==> config.mk <==
export PLATFORM = ihp-sg13g2
export DESIGN_NAME = ad7864_read_sequencer
export DESIGN_NICKNAME = d
export VERILOG_FILES = /design/src/rtl/ad7864_read_sequencer.sv
export SDC_FILE = /design/constraint.sdc
export NUM_CORES = 1
export LEC_CHECK = 0
export BUFFER_PORTS_ARGS = -buffer_cell sg13g2_buf_2
export CAP_MARGIN = 5
export CORE_MARGIN = 18
export CORE_UTILIZATION = 49
export CTS_CLUSTER_DIAMETER = 150
export DETAILED_ROUTE_END_ITERATION = 6
export PLACE_DENSITY = 0.77
export SYNTH_ARGS = -nofsm -noshare
export SYNTH_HDL_FRONTEND = slang
export SYNTH_SLANG_ARGS = --single-unit
export TNS_END_PERCENT = 20
==> constraint.sdc <==
create_clock -name clkin -period 1.1 [get_ports clkin]
set_input_delay 0.165 -clock clkin [delete_from_list [all_inputs] [get_ports clkin]]
set_output_delay 0.165 -clock clkin [all_outputs]
set_load 0.02 [all_outputs]
==> src/rtl/ad7864_read_sequencer.sv <==
// Read sequencer for the AD7864 ADC: CONVST pulse, BUSY tracking, CS/RD channel
// reads, and a valid/ready sample stream to the downstream serialiser.
module ad7864_read_sequencer #(
  parameter int unsigned CONV_PULSE   = 4,
  parameter int unsigned RD_LOW       = 3,
  parameter int unsigned RD_GAP       = 2,
  parameter int unsigned BUSY_TIMEOUT = 200
) (
  input  logic        clkin,
  input  logic        rst_bar,
  input  logic        dsp_conv_bar,
  input  logic [3:0]  ch_mask,
  output logic        ad_conv_bar,
  input  logic        ad_busy,
  output logic        ad_cs_bar,
  output logic        ad_rd_bar,
  input  logic [11:0] ad_db,
  output logic [11:0] ch_data,
  output logic [1:0]  ch_idx,
  output logic        ch_valid,
  input  logic        ch_ready,
  output logic        frame_done,
  output logic        conv_overrun,
  output logic        busy_err,
  output logic [2:0]  dbg_state
);

  typedef enum logic [2:0] {
    IDLE    = 3'd0,
    CONV    = 3'd1,
    WAIT_HI = 3'd2,
    WAIT_LO = 3'd3,
    RD      = 3'd4,
    HOLD    = 3'd5,
    GAP     = 3'd6,
    DONE    = 3'd7
  } state_t;

  localparam logic [7:0] CONV_LAST = 8'(CONV_PULSE);
  localparam logic [7:0] RD_LAST   = 8'(RD_LOW - 1);
  localparam logic [7:0] GAP_LAST  = 8'(RD_GAP - 1);
  localparam logic [7:0] TO_LAST   = 8'(BUSY_TIMEOUT - 1);

  state_t      state_q, state_d;
  logic [7:0]  cnt_q, cnt_d;
  logic [3:0]  mask_q, mask_d;
  logic [2:0]  dsp_sync_q, dsp_sync_d;
  logic [1:0]  busy_sync_q, busy_sync_d;
  logic        ad_conv_q, ad_conv_d;
  logic        ad_cs_q, ad_cs_d;
  logic        ad_rd_q, ad_rd_d;
  logic [11:0] ch_data_q, ch_data_d;
  logic [1:0]  ch_idx_q, ch_idx_d;
  logic        ch_valid_q, ch_valid_d;
  logic        frame_done_q, frame_done_d;
  logic        conv_overrun_q, conv_overrun_d;
  logic        busy_err_q, busy_err_d;
  logic        conv_req;
  logic        busy_s;

  function automatic logic [1:0] lowest_set(input logic [3:0] m);
    logic [1:0] r;
    r = 2'd0;
    for (int i = 3; i >= 0; i--) begin
      if (m[i]) r = 2'(i);
    end
    return r;
  endfunction

  // Stage 1 is the metastability flop, stage 2 the synchronised level, stage 3
  // its one-cycle-old copy; a request is stage 2 low while stage 3 is still high.
  assign conv_req = dsp_sync_q[2] & ~dsp_sync_q[1];
  assign busy_s   = busy_sync_q[1];

  // Sample handshake: ch_valid rises with ch_data/ch_idx and holds them stable
  // until a clock edge sees ch_valid & ch_ready; that edge transfers the sample.
  always_comb begin
    state_d        = state_q;
    cnt_d          = cnt_q;
    mask_d         = mask_q;
    dsp_sync_d     = {dsp_sync_q[1:0], dsp_conv_bar};
    busy_sync_d    = {busy_sync_q[0], ad_busy};
    ad_conv_d      = ad_conv_q;
    ad_cs_d        = ad_cs_q;
    ad_rd_d        = ad_rd_q;
    ch_data_d      = ch_data_q;
    ch_idx_d       = ch_idx_q;
    ch_valid_d     = ch_valid_q;
    frame_done_d   = 1'b0;
    conv_overrun_d = conv_req && (state_q != IDLE);
    busy_err_d     = 1'b0;

    unique case (state_q)
      IDLE: begin
        if (conv_req && (ch_mask != 4'd0)) begin
          mask_d  = ch_mask;
          cnt_d   = 8'd0;
          state_d = CONV;
        end
      end
      CONV: begin
        // The first CONV cycle only arms the strobe, so CONVST trails the
        // request detection by one edge and stays low CONV_PULSE cycles.
        if (cnt_q == CONV_LAST) begin
          ad_conv_d = 1'b1;
          cnt_d     = 8'd0;
          state_d   = WAIT_HI;
        end else begin
          ad_conv_d = 1'b0;
          cnt_d     = cnt_q + 8'd1;
        end
      end
      WAIT_HI: begin
        if (busy_s) begin
          cnt_d   = 8'd0;
          state_d = WAIT_LO;
        end else if (cnt_q == TO_LAST) begin
          busy_err_d = 1'b1;
          ad_cs_d    = 1'b1;
          state_d    = IDLE;
        end else begin
          cnt_d = cnt_q + 8'd1;
        end
      end
      WAIT_LO: begin
        if (!busy_s) begin
          ad_cs_d  = 1'b0;
          ad_rd_d  = 1'b0;
          ch_idx_d = lowest_set(mask_q);
          cnt_d    = 8'd0;
          state_d  = RD;
        end else if (cnt_q == TO_LAST) begin
          busy_err_d = 1'b1;
          ad_cs_d    = 1'b1;
          state_d    = IDLE;
        end else begin
          cnt_d = cnt_q + 8'd1;
        end
      end
      RD: begin
        if (cnt_q == RD_LAST) begin
          ch_data_d  = ad_db;
          ad_rd_d    = 1'b1;
          ch_valid_d = 1'b1;
          state_d    = HOLD;
        end else begin
          cnt_d = cnt_q + 8'd1;
        end
      end
      HOLD: begin
        if (ch_valid_q && ch_ready) begin
          ch_valid_d = 1'b0;
          mask_d     = mask_q & ~(4'b0001 << ch_idx_q);
          cnt_d      = 8'd0;
          state_d    = GAP;
        end
      end
      GAP: begin
        if (cnt_q == GAP_LAST) begin
          cnt_d = 8'd0;
          if (mask_q != 4'd0) begin
            ch_idx_d = lowest_set(mask_q);
            ad_rd_d  = 1'b0;
            state_d  = RD;
          end else begin
            state_d = DONE;
          end
        end else begin
          cnt_d = cnt_q + 8'd1;
        end
      end
      DONE: begin
        ad_cs_d      = 1'b1;
        frame_done_d = 1'b1;
        state_d      = IDLE;
      end
      default: state_d = IDLE;
    endcase
  end

  always_ff @(posedge clkin or negedge rst_bar) begin
    if (!rst_bar) begin
      state_q        <= IDLE;
      cnt_q          <= 8'd0;
      mask_q         <= 4'd0;
      dsp_sync_q     <= 3'b111;
      busy_sync_q    <= 2'b00;
      ad_conv_q      <= 1'b1;
      ad_cs_q        <= 1'b1;
      ad_rd_q        <= 1'b1;
      ch_data_q      <= 12'd0;
      ch_idx_q       <= 2'd0;
      ch_valid_q     <= 1'b0;
      frame_done_q   <= 1'b0;
      conv_overrun_q <= 1'b0;
      busy_err_q     <= 1'b0;
    end else begin
      state_q        <= state_d;
      cnt_q          <= cnt_d;
      mask_q         <= mask_d;
      dsp_sync_q     <= dsp_sync_d;
      busy_sync_q    <= busy_sync_d;
      ad_conv_q      <= ad_conv_d;
      ad_cs_q        <= ad_cs_d;
      ad_rd_q        <= ad_rd_d;
      ch_data_q      <= ch_data_d;
      ch_idx_q       <= ch_idx_d;
      ch_valid_q     <= ch_valid_d;
      frame_done_q   <= frame_done_d;
      conv_overrun_q <= conv_overrun_d;
      busy_err_q     <= busy_err_d;
    end
  end

  assign ad_conv_bar  = ad_conv_q;
  assign ad_cs_bar    = ad_cs_q;
  assign ad_rd_bar    = ad_rd_q;
  assign ch_data      = ch_data_q;
  assign ch_idx       = ch_idx_q;
  assign ch_valid     = ch_valid_q;
  assign frame_done   = frame_done_q;
  assign conv_overrun = conv_overrun_q;
  assign busy_err     = busy_err_q;
  assign dbg_state    = state_q;

endmodule
==> impl_metrics.tcl, run 1 <==
set metrics [dict create \
    status "complete, but fails checks" \
    violations "setup timing" \
    setup.worst_path.end_class "flip-flop" \
    cts_tree "done" \
    dr.pass1.iters 4 \
    vias_per_cell 5.74 \
    rsz0062_at_grt "yes" \
    areaGrowthSynthToFinish_pct 29.0 \
    final_cell_mix "buf_2, buf_1, dfrbpq_1" \
    cp.arrival_ps 1240 \
    critPathBufInv 2 \
    fin_cells 319 \
    taps 0 \
    ys_warn_count 1 \
    critical_path.max_fanout 7 \
    path_cells "buf_2, o21ai_1, nand3_1, buf_8, a21o_1, a21o_1" \
    setup_violations 6 \
    antenna_found_initial 0 \
    rows 22 \
    wl_per_cell_um 22.2 \
    synthFlopType "dfrbpq_1" \
    synth_cells 208 \
    grt_remaining_overflow 0 \
    seqCellArea_mm2 0.00202 \
    fin_worst_skew_ps 7.28 \
    synth-seq-cells 41 \
    drv_fanout 0 \
    dp.cells 294 \
    clock_path_buffers 2 \
    crit_type "reg -> reg" \
    slowest_stage "dfrbpq_2" \
    portBuffers 44 \
    slew_violations 0 \
    drtIter0Drc 89 \
    ir_drop_mv 9.68 \
    syn-num-nets 229 \
    cts_buffers 9 \
    post-synth-top-area-cell "dfrbpq_1" \
    finalHoldViolCount 0 \
    antenna_left 0 \
    cts.sinks 41 \
    die_w_um 123 \
    htreeDepth 3 \
    required_ps 1220 \
    diodes 0 \
    ys_seq_area_frac 0.539 \
    fmax_mhz 899 \
    period_minus_slack_ps 1110 \
    cpMostUsedCell "a21o_1" \
    core_area_mm2 0.00722 \
    synth_area_leaders "dfrbpq_1, mux2_1, a21o_1" \
    die_height_um 123 \
    final_common_cell "buf_2" \
    clk_pin_slew_worst_paths_ps 50 \
    final_util 0.665 \
    power_leakage_nw 183 \
    fin_hold_ws_ps 42.2 \
    die_area_mm2 0.0152 \
    routabilityCongestion 0.495 \
    powerDensity_mw_per_mm2 1220 \
    cts_root_buf "buf_4" \
    grt_max_degree 9 \
    worst_slack_ps -12.2 \
    drv_cap 0 \
    r2r_slack_ps -10 \
    initial_utilization 0.516 \
    slowest_delay_ps 230 \
    final_layout_size_suffix_gt1_frac 0.270 \
    grt_pass1_vias 1814 \
    avgSynthCellArea_um2 17.9 \
    synth_top_area_share 0.539 \
    syn_area_mm2 0.00373 \
    crit_path_start_kind "flip-flop" \
    hold_path_class "in -> reg" \
    track_usage 0.0641 \
    nFillCells 349 \
    maxSlewHeadroom 0.916 \
    num_vias 1830 \
    post-dp-hpwl_um 5410 \
    synthDistinctLibCells 29 \
    drt_wl_total_um 7070 \
    finalCritPeriodShare 1.01 \
    multi_input_area_mm2 0.00159 \
    insertion_delay_ps 230 \
    tightest_slew_ps 211 \
    fin_nets 335 \
    crit_family "compound AO/OA/AOI/OAI gates" \
    route.detailed.drc 0 \
    grt_pass1_wl_um 11100 \
    finalPower_w 0.00586 \
    pin_count 45 \
]
[synthesized netlist by cell type, drive strengths merged, types with 5 or more instances]
| master | number |
|---|---|
| nand3 | 8 |
| buf | 7 |
| dfrbpq | 41 |
| nor2 | 12 |
| nand2b | 5 |
| nor3 | 11 |
| inv | 15 |
| nand2 | 8 |
| and2 | 7 |
| nor2b | 8 |
| a21oi | 13 |
| nand4 | 5 |
| o21ai | 16 |
| a21o | 14 |
| mux2 | 16 |
[sequential cells by signal, indices dropped and copies added, names as in the netlist, 2 cells and up]
register	flops
busy_sync_q	2
ch_data	12
ch_idx	2
cnt_q	8
dbg_state	3
dsp_sync_q	3
mask_q	4
[per-stage QoR]
| step | cell area [um2] | setup WS, ps | setup TNS [ps] |
|---|---|---|---|
| global placement | 4470 | -12.6 | -56.6 |
| global route | 4810 | -82.9 | -1350 |
| finish | 4810 | -12.2 | -40.7 |
| floorplan | 3730 | -14.4 | -14.4 |
| CTS | 4660 | 12.1 | 0 |
| detailed placement | 4470 | -10.7 | -50.3 |
[final cells by class]
cell class / count / area share
Clock buffer: 9 / 0.0272
Clock inverter: 7 / 0.00792
Inverter: 15 / 0.0185
Multi-Input combinational cell: 145 / 0.331
Sequential cell: 41 / 0.421
Timing Repair Buffer: 102 / 0.195
[report_power, final]
part,internal (W),total (W),switching (W)
clock,0.000320,0.000671,0.000351
sequential,0.00272,0.00297,0.000249
combinational,0.00108,0.00222,0.00114
total,0.00412,0.00586,0.00174
[timing repair]
action	CTS	global route
setup endpoints to repair	8	27
hold buffers	0	1
hold endpoints to repair	0	1
setup buffers	1	7
gates resized for setup	0	18
pin swaps	0	11
[per-layer routing]
| metal | track usage | routed length (um) |
|---|---|---|
| Metal2 | 0.174 | 4170 |
| Metal3 | 0.0929 | 2750 |
| Metal4 | 0.000306 | 123 |
| Metal5 | 0 | 34 |
[logic make-up (layout without fill, tap and decap cells)]
family / count (synthesis) / count (layout) / share of synthesized area
mux: 16 / 16 / 0.0779
buf+inv: 22 / 133 / 0.0409
flops: 41 / 41 / 0.539
compound gates: 48 / 48 / 0.134
simple gates: 80 / 80 / 0.204
xor+xnor: 1 / 1 / 0.00389
[worst reg2reg max path: cells and delay by family (launching register included)]
kind	cells	stage delay, ps
AOI/OAI and AO/OA	3	380
buffers and inverters	2	240
DFF	1	230
and+or+nand+nor	1	160
[final timing paths]
path | start | to | cells after the start
setup reg to reg | dbg_state[1] | cnt_q[4] | 6
hold / removal | dsp_conv_bar | dsp_sync_q[0] | 2
setup / recovery | dbg_state[1] | cnt_q[4] | 6
max in group asynchronous | rst_bar | frame_done | 3
hold reg to reg | busy_sync_q[0] | busy_sync_q[1] | 0
min in group asynchronous | rst_bar | cnt_q[4] | 1
Note: power is estimated with default switching activity, not from simulation.
==> run 2: changes to the inputs <==
--- a/config.mk
+++ b/config.mk
@@ -7,11 +7,14 @@
 export LEC_CHECK = 0
 export BUFFER_PORTS_ARGS = -buffer_cell sg13g2_buf_2
 export CAP_MARGIN = 5
+export CELL_PAD_IN_SITES_DETAIL_PLACEMENT = 0
+export CELL_PAD_IN_SITES_GLOBAL_PLACEMENT = 1
+export CORE_ASPECT_RATIO = 2
 export CORE_MARGIN = 18
-export CORE_UTILIZATION = 49
+export CORE_UTILIZATION = 40
 export CTS_CLUSTER_DIAMETER = 150
 export DETAILED_ROUTE_END_ITERATION = 6
-export PLACE_DENSITY = 0.77
+export PLACE_DENSITY_LB_ADDON = 0.1
 export SYNTH_ARGS = -nofsm -noshare
 export SYNTH_HDL_FRONTEND = slang
 export SYNTH_SLANG_ARGS = --single-unit
==> impl_metrics.tcl, run 2 (synthesis results as in run 1) <==
set metrics [dict create \
    status "complete, but fails checks" \
    violations "setup timing" \
    ir_drop_mv 8.56 \
    period_minus_slack_ps 1110 \
    top_usage_layer "Metal2" \
    finalHoldViolCount 0 \
    worst_slack_ps -12.8 \
    antenna_found_initial 0 \
    hold_end "dsp_sync_q[0]" \
    critPathBufInv 4 \
    htreeDepth 3 \
    crit_path_start_kind "flip-flop" \
    finalPower_w 0.00583 \
    diodes 0 \
    die_area_mm2 0.0180 \
    portBuffers 44 \
    final_common_cell "buf_2" \
    r2r_slack_ps -10 \
    hold_path_class "in -> reg" \
    critical_path.max_fanout 7 \
    crit_type "reg -> reg" \
    fin_nets 341 \
    slowest_stage "dfrbpq_2" \
    cts_buffers 9 \
    slew_violations 0 \
    use_metal4 0 \
    final_util 0.535 \
    grt_util_metal3 0.0741 \
    drt_wl_total_um 7860 \
    path_cells "nor3_2, buf_1, nand4_1, buf_2, nand3_1, buf_4, inv_1, mux2_1" \
    vias_per_cell 5.86 \
    post-dp-hpwl_um 6220 \
    antenna_left 0 \
    insertion_delay_ps 230 \
    cts.sinks 41 \
    grt_max_degree 9 \
    drv_cap 0 \
    largest_register_ffs 12 \
    use_metal2 0.202 \
    route.detailed.drc 0 \
    slowest_delay_ps 190 \
    final_layout_size_suffix_gt1_frac 0.246 \
    grt_pass1_wl_um 12200 \
    worstHoldStart "dsp_conv_bar" \
    die_w_um 104 \
    setup.worst_path.end_class "flip-flop" \
    fin_worst_skew_ps 7.76 \
    setup_violations 7 \
    holdPathStages 2 \
    clk_pin_slew_worst_paths_ps 50 \
    cp.arrival_ps 1230 \
    pin_count 45 \
    grt_pass1_vias 1835 \
    cts_tree "done" \
    rows 35 \
    taps 0 \
    drtIter0Drc 135 \
    clock_path_buffers 2 \
    rsz0062_at_grt "yes" \
    required_ps 1220 \
    initial_utilization 0.416 \
    fmax_mhz 899 \
    rr_endpoint "cnt_q[0]" \
    areaGrowthSynthToFinish_pct 28.6 \
    final_cell_mix "buf_2, buf_1, dfrbpq_1" \
    drv_fanout 0 \
    finalCritPeriodShare 1.01 \
    r2r-start "cnt_q[5]" \
    maxSlewHeadroom 0.908 \
    crit_family "buffers and inverters" \
    powerDensity_mw_per_mm2 1220 \
    cts_root_buf "buf_4" \
    num_vias 1903 \
    r2r_cells 8 \
    grt_remaining_overflow 0 \
    routabilityCongestion 0.450 \
    track_usage 0.0644 \
    core_area_mm2 0.00895 \
    tightest_slew_ps 231 \
    wl_per_cell_um 24.2 \
    place_ws_ps -38.9 \
    dr.pass1.iters 4 \
    die_height_um 173 \
    nFillCells 555 \
    power_leakage_nw 278 \
]
run 2: cell count changes in the layout (fill, tap and decap cells not counted), sizes merged:
cell,previous run,this run
buf,110,116
run 2: per-layer routing:
| layer | wire, um | up-vias |
|---|---|---|
| Metal1 | - | 1000 |
| Metal2 | 4930 | 848 |
| Metal3 | 2680 | 55 |
| Metal4 | 256 | 0 |
| Metal5 | 0 | - |
run 2: power by group:
group	internal (W)	switching, W
combinational	0.00104	0.00117
clock	0.000320	0.000358
sequential	0.00271	0.000240
run 2: stage by stage:
stage | setup TNS (ps) | std cells | instance area (um2) | hold slack [ps]
4_1_cts | -18.0 | 324 | 4760 | 7.94
6_report | -23.7 | 325 | 4790 | 38.0
3_5_place_dp | -324 | 304 | 4550 | 188
5_1_grt | -1660 | 325 | 4790 | 18.8
2_1_floorplan | -14.4 | 208 | 3730 | 184
3_3_place_gp | -510 | 304 | 4550 | 186
run 2: final cells by class:
| cell class | count | area [um2] | area share |
|---|---|---|---|
| clock inverters | 7 | 38.1 | 0.00795 |
| clock buffers | 9 | 131 | 0.0273 |
| repair buffers | 108 | 949 | 0.198 |
| flip-flops and latches | 41 | 2020 | 0.421 |
| inverters | 15 | 81.6 | 0.0170 |
| multi-input cells | 145 | 1570 | 0.329 |
run 2: how the worst max path moves through the flow:
stage                         from          end  slack [ps]  cells past startpoint
final                     cnt_q[5]     cnt_q[0]         -10                      8
after global routing      cnt_q[5]     cnt_q[0]        -110                      8
after CTS                 cnt_q[5]     cnt_q[0]          -9                      6
after detailed placement  cnt_q[2]     cnt_q[0]         -40                      6
after global placement    cnt_q[7]  ch_data[11]         -50                      5
after floorplan           cnt_q[5]     cnt_q[2]         -10                      5
run 2: what timing repair did:
action,CTS,global route
endpoints found under the setup margin,19,24
setup buffers,4,0
hold buffers,0,1
pin swaps,7,8
endpoints found under the hold margin,0,1
resized for setup,3,5
run 2: worst register-to-register path: cells and delay by family (launching register included):
kind / cells / stage delay (ps)
buffers and inverters: 4 / 400
and+or+nand+nor: 3 / 270
DFF: 1 / 190
muxes: 1 / 130
==> run 3: changes to the inputs <==
--- a/config.mk
+++ b/config.mk
@@ -10,8 +10,7 @@
 export CELL_PAD_IN_SITES_DETAIL_PLACEMENT = 0
 export CELL_PAD_IN_SITES_GLOBAL_PLACEMENT = 1
 export CORE_ASPECT_RATIO = 2
-export CORE_MARGIN = 18
-export CORE_UTILIZATION = 40
+export CORE_UTILIZATION = 44
 export CTS_CLUSTER_DIAMETER = 150
 export DETAILED_ROUTE_END_ITERATION = 6
 export PLACE_DENSITY_LB_ADDON = 0.1
==> constraint.sdc (replaced) <==
create_clock -name clkin -period 1.05 [get_ports clkin]
set_input_delay 0.1575 -clock clkin [delete_from_list [all_inputs] [get_ports clkin]]
set_output_delay 0.1575 -clock clkin [all_outputs]
set_load 0.02 [all_outputs]
==> impl_metrics.tcl, run 3 (synthesis results as in run 1) <==
set metrics [dict create \
    status "complete, but fails checks" \
    violations "setup timing" \
    finalHoldViolCount 0 \
    worstHoldStart "ad_db[4]" \
    cts_tree "done" \
    final_common_cell "buf_1" \
    final_cell_mix "buf_1, buf_2, dfrbpq_1" \
    final_layout_size_suffix_gt1_frac 0.289 \
    drt_wl_total_um 7680 \
    path_cells "nor3_2, buf_2, nand3_1, a221oi_1, a21oi_1, mux2_1" \
    cp-endpoint "cnt_q[0]" \
    antenna_found_initial 0 \
    powerDensity_mw_per_mm2 1260 \
    grt_max_degree 9 \
    fin_worst_skew_ps 8.51 \
    core_area_mm2 0.00833 \
    r2r_cells 6 \
    cts_buffers 9 \
    insertion_delay_ps 230 \
    worst_slack_ps -49.5 \
    cp-startpoint "cnt_q[3]" \
    routabilityCongestion 0.453 \
    grt_pass1_wl_um 12500 \
    num_vias 1873 \
    period_minus_slack_ps 1100 \
    cts.sinks 41 \
    clock_path_buffers 2 \
    initial_utilization 0.447 \
    die_w_um 100 \
    tightest_slew_ps 191 \
    rsz0062_at_grt "yes" \
    areaGrowthSynthToFinish_pct 34.7 \
    wl_per_cell_um 22.4 \
    drv_cap 0 \
    fin_area_mm2 0.00502 \
    slew_violations 0 \
    fin_nets 359 \
    cts_root_buf "buf_4" \
    hold_path_class "in -> reg" \
    slowest_delay_ps 220 \
    crit_path_start_kind "flip-flop" \
    setup_violations 24 \
    drtIter0Drc 165 \
    r2r_slack_ps -50 \
    postPlaceCellArea_mm2 0.00467 \
    power_leakage_nw 233 \
    post-dp-hpwl_um 6170 \
    finalCritPeriodShare 1.05 \
    htreeDepth 3 \
    diodes 0 \
    slowest_stage "a221oi_1" \
    track_usage 0.0704 \
    maxSlewHeadroom 0.924 \
    dr.pass1.iters 4 \
    place_ws_ps -85.6 \
    portBuffers 44 \
    rows 34 \
    pin_count 45 \
    die_area_mm2 0.0165 \
    grt_pass1_vias 1937 \
    setup.worst_path.end_class "flip-flop" \
    ir_drop_mv 9.47 \
    antenna_left 0 \
    taps 0 \
    cp.arrival_ps 1210 \
    route.detailed.drc 0 \
    largest_register_ffs 12 \
    rr_endpoint "cnt_q[0]" \
    vias_per_cell 5.46 \
    drv_fanout 0 \
    holdPathStages 2 \
    r2r-start "cnt_q[3]" \
    critical_path.max_fanout 4 \
    crit_type "reg -> reg" \
    clk_pin_slew_worst_paths_ps 50 \
    die_height_um 165 \
    required_ps 1160 \
    grt_remaining_overflow 0 \
    fmax_mhz 910 \
]
[run 3: cell types whose count changed in the layout (fill, tap and decap cells not counted), sizes merged]
cell / previous run / this run
dlygate4sd3: 1 / 2
buf: 116 / 133
[run 3: per-stage QoR]
step	setup TNS (ps)	instances	total power, W	util	hold slack (ps)
detailed placement	-1050	319	0.00549	0.561	184
finish	-348	343	0.00630	0.603	118
global placement	-1040	319	0.00546	0.561	184
floorplan	-102	208	0.00444	-	184
CTS	-197	342	0.00631	0.598	17.2
global route	-2240	343	0.00671	0.603	84.7
[run 3: what timing repair did]
action,CTS,global route
setup endpoints to repair,29,30
hold endpoints to repair,1,1
setup buffers,6,0
hold buffers,1,1
resized for setup,19,8
pin swaps,8,8
[run 3: worst min-delay path by stage]
stage | endpoint | slack [ps]
final | ch_data[4] | 120
after global routing | ch_data[10] | 80
after CTS | dsp_sync_q[0] | 20
after detailed placement | busy_sync_q[1] | 180
after global placement | dsp_sync_q[1] | 180
after floorplan | busy_sync_q[1] | 180
[run 3: layer usage]
| metal | GRT usage | up-vias | wire, um |
|---|---|---|---|
| Metal5 | 0 | - | 0 |
| Metal4 | 0 | 0 | 132 |
| Metal3 | 0.0860 | 30 | 2550 |
| Metal1 | - | 1032 | - |
| Metal2 | 0.209 | 811 | 5010 |
[run 3: critical path, delay by kind of cell, from the launching register on]
kind | cells | cell delay, ps
and+or+nand+nor | 2 | 250
AOI/OAI and AO/OA | 2 | 300
muxes | 1 | 120
buffers and inverters | 1 | 130
DFF | 1 | 190
[run 3: area by class of cell]
cell class / count / area (um2)
Fill cell: 475 / 3310
Sequential cell: 41 / 2030
Multi-Input combinational cell: 145 / 1600
Timing Repair Buffer: 126 / 1140
Clock buffer: 9 / 131
Inverter: 15 / 85.3
Clock inverter: 7 / 38.1
[run 3: power breakdown]
group          total [W]  internal (W)  switching, W
clock network   0.000699      0.000335      0.000364
logic            0.00253       0.00124       0.00129
registers        0.00308       0.00285      0.000226
total            0.00630       0.00443       0.00188
